### src/rtl/pipelined_shared_resource_pkg.sv
// Shared defaults and small elaboration helpers for the pipelined shared
// resource and its result FIFO. The defines below are the codebase-wide
// knobs; the package turns them into typed parameter defaults.

`ifndef ADDRESS_WIDTH
`define ADDRESS_WIDTH 8
`endif
`ifndef ID_WIDTH
`define ID_WIDTH 4
`endif
`ifndef DATA_WIDTH
`define DATA_WIDTH 16
`endif
`ifndef RESOURCE_DELAY
`define RESOURCE_DELAY 4
`endif
`ifndef RESOURCE_DEPTH
`define RESOURCE_DEPTH 4
`endif
`ifndef RESOURCE_OFFSET
`define RESOURCE_OFFSET 512
`endif

package pipelined_shared_resource_pkg;

  localparam int DEF_ADDR_W = `ADDRESS_WIDTH;
  localparam int DEF_ID_W   = `ID_WIDTH;
  localparam int DEF_DATA_W = `DATA_WIDTH;
  localparam int DEF_DELAY  = `RESOURCE_DELAY;
  localparam int DEF_DEPTH  = `RESOURCE_DEPTH;
  localparam int DEF_OFFSET = `RESOURCE_OFFSET;

  // Width of a counter that must hold every value 0..depth inclusive.
  function automatic int occ_width(input int depth);
    return $clog2(depth + 1);
  endfunction

  // Width of an index into a depth-entry array (at least one bit).
  function automatic int ptr_width(input int depth);
    return (depth > 1) ? $clog2(depth) : 1;
  endfunction

endpackage

### src/rtl/pipelined_shared_resource_sync_fifo.sv
// Generic synchronous FIFO with registered storage, in-order output and a
// first-word-fall-through read port (dout shows the head whenever !empty).
// A push into a full FIFO is accepted only if a pop frees a slot that edge.

module sync_fifo
  import pipelined_shared_resource_pkg::*;
#(
  parameter int WIDTH = 8,
  parameter int DEPTH = 4
) (
  input  logic             clk,
  input  logic             reset,
  input  logic             push,
  input  logic             pop,
  input  logic [WIDTH-1:0] din,
  output logic [WIDTH-1:0] dout,
  output logic             empty,
  output logic             full
);

  localparam int PTR_W = ptr_width(DEPTH);
  localparam int CNT_W = occ_width(DEPTH);

  logic [WIDTH-1:0] mem_q [DEPTH];
  logic [PTR_W-1:0] wr_ptr_q, rd_ptr_q;
  logic [CNT_W-1:0] count_q, count_d;
  logic             do_push, do_pop;

  function automatic logic [PTR_W-1:0] next_ptr(input logic [PTR_W-1:0] p);
    return (p == PTR_W'(DEPTH - 1)) ? '0 : p + PTR_W'(1);
  endfunction

  assign empty   = (count_q == '0);
  assign full    = (count_q == CNT_W'(DEPTH));
  assign do_pop  = pop && !empty;
  assign do_push = push && (!full || do_pop);
  assign dout    = mem_q[rd_ptr_q];

  // Next entry count from this edge's push/pop pair.
  // NOTE: every always_comb output gets a default first, so no path can leave it unassigned and infer a latch.
  always_comb begin
    count_d = count_q;
    case ({do_push, do_pop})
      2'b10:   count_d = count_q + CNT_W'(1);
      2'b01:   count_d = count_q - CNT_W'(1);
      default: ;
    endcase
  end

  // Pointers and count: the only FIFO state that needs a defined reset value.
  // NOTE: sequential state uses <= so every register samples pre-edge values regardless of statement order.
  always_ff @(posedge clk) begin
    if (reset) begin
      wr_ptr_q <= '0;
      rd_ptr_q <= '0;
      count_q  <= '0;
    end else begin
      if (do_push) wr_ptr_q <= next_ptr(wr_ptr_q);
      if (do_pop)  rd_ptr_q <= next_ptr(rd_ptr_q);
      count_q <= count_d;
    end
  end

  // Storage write.
  // NOTE: storage is deliberately not reset; the count marks which entries are meaningful, and an unreset array maps to plain RAM.
  always_ff @(posedge clk) begin
    if (do_push) mem_q[wr_ptr_q] <= din;
  end

endmodule

### src/rtl/pipelined_shared_resource.sv
// Pipelined shared lookup resource. Each accepted (address, id) request
// travels down a fixed DELAY-stage delay line that never stalls, then lands
// in an in-order result FIFO drained through a valid/ready port. The
// occupancy counter (in flight + queued) throttles in_ready so the FIFO can
// never overflow.

module pipelined_shared_resource
  import pipelined_shared_resource_pkg::*;
#(
  parameter int ADDR_W    = DEF_ADDR_W,
  parameter int ID_W      = DEF_ID_W,
  parameter int DATA_W    = DEF_DATA_W,  // must be >= ADDR_W
  parameter int DELAY     = DEF_DELAY,   // must be >= 1
  parameter int DEPTH     = DEF_DEPTH,   // must be >= 1
  parameter int OFFSET    = DEF_OFFSET,
  parameter int PIPELINED = 1
) (
  input  logic              clk,
  input  logic              reset,
  input  logic [ADDR_W-1:0] in_address,
  input  logic [ID_W-1:0]   in_id,
  input  logic              in_valid,
  output logic              in_ready,
  output logic [DATA_W-1:0] out_data,
  output logic [ID_W-1:0]   out_id,
  output logic              out_valid,
  input  logic              out_ready
);

  localparam int OCC_W = occ_width(DEPTH);

  typedef struct packed {
    logic [ID_W-1:0]   id;
    logic [DATA_W-1:0] data;
  } entry_t;

  logic [DELAY-1:0] dl_valid_q;
  entry_t           dl_entry_q [DELAY];
  entry_t           new_entry;
  entry_t           fifo_dout;
  logic             fifo_empty, fifo_full;
  logic             accept, pop;
  logic [OCC_W-1:0] occ_q, occ_d;

  // The result is formed at acceptance; the delay line only models latency.
  assign new_entry.id   = in_id;
  assign new_entry.data = DATA_W'(in_address) + DATA_W'(OFFSET);

  assign accept    = in_valid && in_ready;
  assign out_valid = !fifo_empty;
  assign pop       = out_valid && out_ready;

  // Admission: depends on occupancy only (never in_valid) and is closed during reset.
  always_comb begin
    in_ready = 1'b0;
    if (!reset) begin
      if (PIPELINED != 0) in_ready = (occ_q < OCC_W'(DEPTH));
      else                in_ready = (occ_q == '0);
    end
  end

  // Occupancy next state: accept and pop on the same edge cancel out.
  always_comb begin
    occ_d = occ_q;
    case ({accept, pop})
      2'b10:   occ_d = occ_q + OCC_W'(1);
      2'b01:   occ_d = occ_q - OCC_W'(1);
      default: ;
    endcase
  end

  // Occupancy register.
  always_ff @(posedge clk) begin
    if (reset) occ_q <= '0;
    else       occ_q <= occ_d;
  end

  // Delay-line valid bits; clearing them on reset drops every in-flight request.
  always_ff @(posedge clk) begin
    if (reset) begin
      dl_valid_q <= '0;
    end else begin
      dl_valid_q[0] <= accept;
      for (int k = 1; k < DELAY; k++) dl_valid_q[k] <= dl_valid_q[k-1];
    end
  end

  // Delay-line payload; qualified by the valid bits, so it shifts unconditionally.
  always_ff @(posedge clk) begin
    dl_entry_q[0] <= new_entry;
    for (int k = 1; k < DELAY; k++) dl_entry_q[k] <= dl_entry_q[k-1];
  end

  sync_fifo #(
    .WIDTH ($bits(entry_t)),
    .DEPTH (DEPTH)
  ) u_result_fifo (
    .clk   (clk),
    .reset (reset),
    .push  (dl_valid_q[DELAY-1]),
    .pop   (pop),
    .din   (dl_entry_q[DELAY-1]),
    .dout  (fifo_dout),
    .empty (fifo_empty),
    .full  (fifo_full)
  );

  // Output port: zero while empty, otherwise the FIFO head (stable until popped).
  always_comb begin
    out_data = '0;
    out_id   = '0;
    if (!fifo_empty) begin
      out_data = fifo_dout.data;
      out_id   = fifo_dout.id;
    end
  end

  // Occupancy bounds in-flight + queued entries, so a push into a full FIFO is unreachable.
  fifo_overflow_a: assert property (@(posedge clk) disable iff (reset)
    !(dl_valid_q[DELAY-1] && fifo_full));

  occupancy_bound_a: assert property (@(posedge clk) disable iff (reset)
    occ_q <= OCC_W'(DEPTH));

endmodule

### config.mk
export PLATFORM = ihp-sg13g2
export DESIGN_NAME = pipelined_shared_resource
export DESIGN_NICKNAME = d
export VERILOG_FILES = /design/src/rtl/pipelined_shared_resource_pkg.sv /design/src/rtl/pipelined_shared_resource_sync_fifo.sv /design/src/rtl/pipelined_shared_resource.sv
export SDC_FILE = /design/constraint.sdc
export NUM_CORES = 1
export LEC_CHECK = 0
export BUFFER_PORTS_ARGS = -buffer_cell sg13g2_buf_4
export CORE_MARGIN = 20
export CORE_UTILIZATION = 40
export CTS_BUF_LIST = sg13g2_buf_4
export DETAILED_ROUTE_END_ITERATION = 10
export GPL_ROUTABILITY_DRIVEN = 0
export GPL_TIMING_DRIVEN = 0
export PLACE_DENSITY = 0.61
export SLEW_MARGIN = 25
export SYNTH_ARGS = -nofsm -noshare
export SYNTH_HDL_FRONTEND = slang
export SYNTH_SLANG_ARGS = --single-unit
export TNS_END_PERCENT = 1
### constraint.sdc
create_clock -name clk -period 1.6 [get_ports clk]
set_clock_uncertainty 0.15 [all_clocks]
set_input_delay 0.16 -clock clk [delete_from_list [all_inputs] [get_ports clk]]
set_output_delay 0.16 -clock clk [all_outputs]
set_load 0.005 [all_outputs]
==> impl_metrics.py <==
metrics = {
    "final_layout": {
        "fin_nets": 478,
        "stdcell_count": 460,
        "drive_gt1_share_pct": 17.2,
        "final_util_pct": 51.4,
        "n_antenna_cell": 0,
        "layout_common_cells": "112 x tiehi, 108 x dfrbpq_1, 51 x buf_4, 46 x mux2_1",
        "area_delta_synth_final_pct": 24.6,
        "final_common_cell": "tiehi",
        "fillers": 1013,
    },
    "timing": {
        "setup_viol": 0,
        "maxSlewHeadroom_pct": 92.2,
        "drv_fanout": 1,
        "max_freq_mhz": 671,
        "worst_pin_slew_ps": 194,
        "rsz0062_at_grt": "true",
        "hold_ws_ps": 44.7,
        "fin_crit_sh_pct": 93.1,
        "maxSlewViolCount": 0,
        "min_period_ps": 1490,
        "finalHoldViolCount": 0,
        "finalWorstSetupSlack_ps": 110,
    },
    "grt": {
        "antenna_found_initial": 0,
        "grt_max_degree": 17,
        "grt_pass1_wl_mm": 16.1,
        "grt_pass1_vias": 2476,
        "gr-usage-all-layers_pct": 4.58,
        "overflow": 0,
    },
    "critical_path": {
        "critPathKind": "flop to output pin",
        "timing.rr.start": "dl_valid_q[3]$_SDFF_PP0_",
        "critical_path_buf_inv_count": 3,
        "worstSetupStartpointType": "flop",
        "path_cells": "buf_1 -> buf_4 -> mux4_1 -> and2_1 -> buf_4",
        "required_ps": 1290,
        "cp_top_family": "buffers and inverters",
        "end_kind": "output pin",
        "crit_end": "out_data[4]",
        "worst_path_most_repeated_cell": "buf_4",
        "arrival_ps": 1180,
        "cp.depth": 5,
        "timing.rr.end": "u_result_fifo.mem_q[2][16]$_DFFE_PP_",
        "reg2regPathDepth": 6,
        "cpPeakStageDelay_ps": 230,
        "r2r_slack_ps": 180,
        "cp_max_fo": 8,
        "slowest_stage": "dfrbpq_1",
    },
    "power": {
        "finalPower_uw": 5200,
        "power.leakage_uw": 0.636,
        "peakVddDrop_uv": 4050,
        "power_density_mw_per_mm2": 533,
    },
    "floorplanning": {
        "rows": 36,
        "tap_cells": 0,
        "die_x_um": 180,
        "dieArea_mm2": 0.0324,
        "core-area_mm2": 0.0190,
        "die_y_um": 180,
        "io_pins": 38,
        "initial_core_util_pct": 41.2,
    },
    "synth": {
        "synth_seq_cells": 112,
        "synth_cells": 270,
        "syn_avg_cell_area_um2": 29.0,
        "syn-cell-area_mm2": 0.00784,
        "ys_seq_area_share_pct": 70.0,
        "yosys.area.top_type_share_pct": 70.0,
        "yosys-top-cells-area": "dfrbpq_1 70%, mux2_1 11%, mux4_1 5.8%",
        "yosys_warnings": 1,
        "synth.distinct_cells": 33,
        "synth_top_area_cell": "dfrbpq_1",
    },
    "clocking": {
        "clk_pin_slew_worst_paths_ps": 50,
        "cts_buffers": 17,
        "cts_root_buf": "buf_4",
        "cts_tree": "built",
        "cts_buffer_depth": 2,
        "h-tree-depth": 4,
        "clk_latency_ps": 290,
        "numClockSinks": 112,
    },
    "detailed_routing": {
        "drt_first_pass_iters": 4,
        "first_iter_violations": 57,
        "drcViolationCount": 0,
        "wire_per_inst_um": 21.9,
        "wl_mm": 10.1,
        "via_count": 2188,
        "viasPerCell": 4.76,
        "ant_nets": 0,
    },
    "place": {
        "place_ws_ps": -145,
        "port_buffers": 29,
        "place_inst": 425,
        "place_hpwl_mm": 7.35,
    },
    "run_status": {
        "status": "finished with violations",
        "violations": "fanout limit",
    },
    "hold_path": {
        "hold_class": "flop to flop",
        "hold_start": "dl_entry_q[1][19]$_DFF_P_",
    },
    "flow_run": {
        "drv_cap": 0,
    },
}
logic make-up after synthesis:
| kind of cell | synth area share (%) |
|---|---|
| and+or+nand+nor | 6.27 |
| muxes | 18.3 |
| other | 0.185 |
| xor gates and xnor gates | 0.926 |
| buffers and inverters | 2.87 |
| AOI/OAI and AO/OA | 1.48 |
| DFF | 70.0 |
sequential cells by signal (all words and copies together), names as in the netlist, named ones only:
register,cells
dl_valid_q,4
u_result_fifo.count_q,3
u_result_fifo.wr_ptr_q,2
u_result_fifo.rd_ptr_q,2
dl_entry_q,48
occ_q,3
u_result_fifo.mem_q,48
timing repair:
| action | CTS | global route |
|---|---|---|
| gates resized for setup | 11 | 8 |
| endpoints found under the setup margin | 19 | 41 |
| hold endpoints to repair | 15 | 0 |
| hold buffers | 16 | 0 |
| pin swaps | 0 | 0 |
| setup buffers | 0 | 3 |
cell type report:
type	count	area (um2)	area share (%)
Multi-Input combinational cell	133	2110	21.6
Timing Repair Buffer	57	816	8.36
Sequential cell	112	5490	56.3
Inverter	4	21.8	0.223
Clock buffer	17	247	2.53
Buffer	18	209	2.14
Tie cell	119	864	8.85
per-stage QoR:
step	setup TNS, ps	cell area, um2
after floorplan	0	8690
after global placement	0	9110
after detailed placement	-4080	9170
after CTS	0	9720
after global routing	-5.27	9760
final	0	9760
where the power goes:
| part | total [uW] | internal, uW | switching [uW] |
|---|---|---|---|
| logic | 303 | 200 | 103 |
| clock network | 925 | 389 | 536 |
| registers | 3980 | 3920 | 51.1 |
cell usage after synthesis (all sizes together):
cell type and n:
or2 1, tielo 1, nand3 3, nor4 1, xnor2 3, mux4 12
nor3 4, a21o 1, and2 14, a21oi 5, a221oi 1, xor2 2
inv 4, buf 19, nor2 11, nand2b 1, nor2b 9, dfrbpq 112
nand3b 2, tiehi 1, o21ai 4, mux2 53, or3 2, nand2 4
per-layer routing:
layer / vias up / routed length (um) / global-route usage (%)
Metal5: - / 0 / 0
Metal4: 0 / 0 / 0
Metal3: 0 / 4370 / 7.37
Metal2: 895 / 5690 / 11.4
Metal1: 1293 / - / -
how the worst min path moves through the flow:
stage / end / slack, ps / cells past startpoint
after floorplan: dl_entry_q[1][0]$_DFF_P_ / 30 / 0
after global placement: dl_entry_q[1][2]$_DFF_P_ / 30 / 0
after detailed placement: dl_entry_q[2][2]$_DFF_P_ / 30 / 0
after CTS: dl_entry_q[2][19]$_DFF_P_ / 50 / 0
after global routing: dl_entry_q[2][19]$_DFF_P_ / 50 / 0
final: dl_entry_q[2][19]$_DFF_P_ / 40 / 0
(Power assumes the default switching activity.)
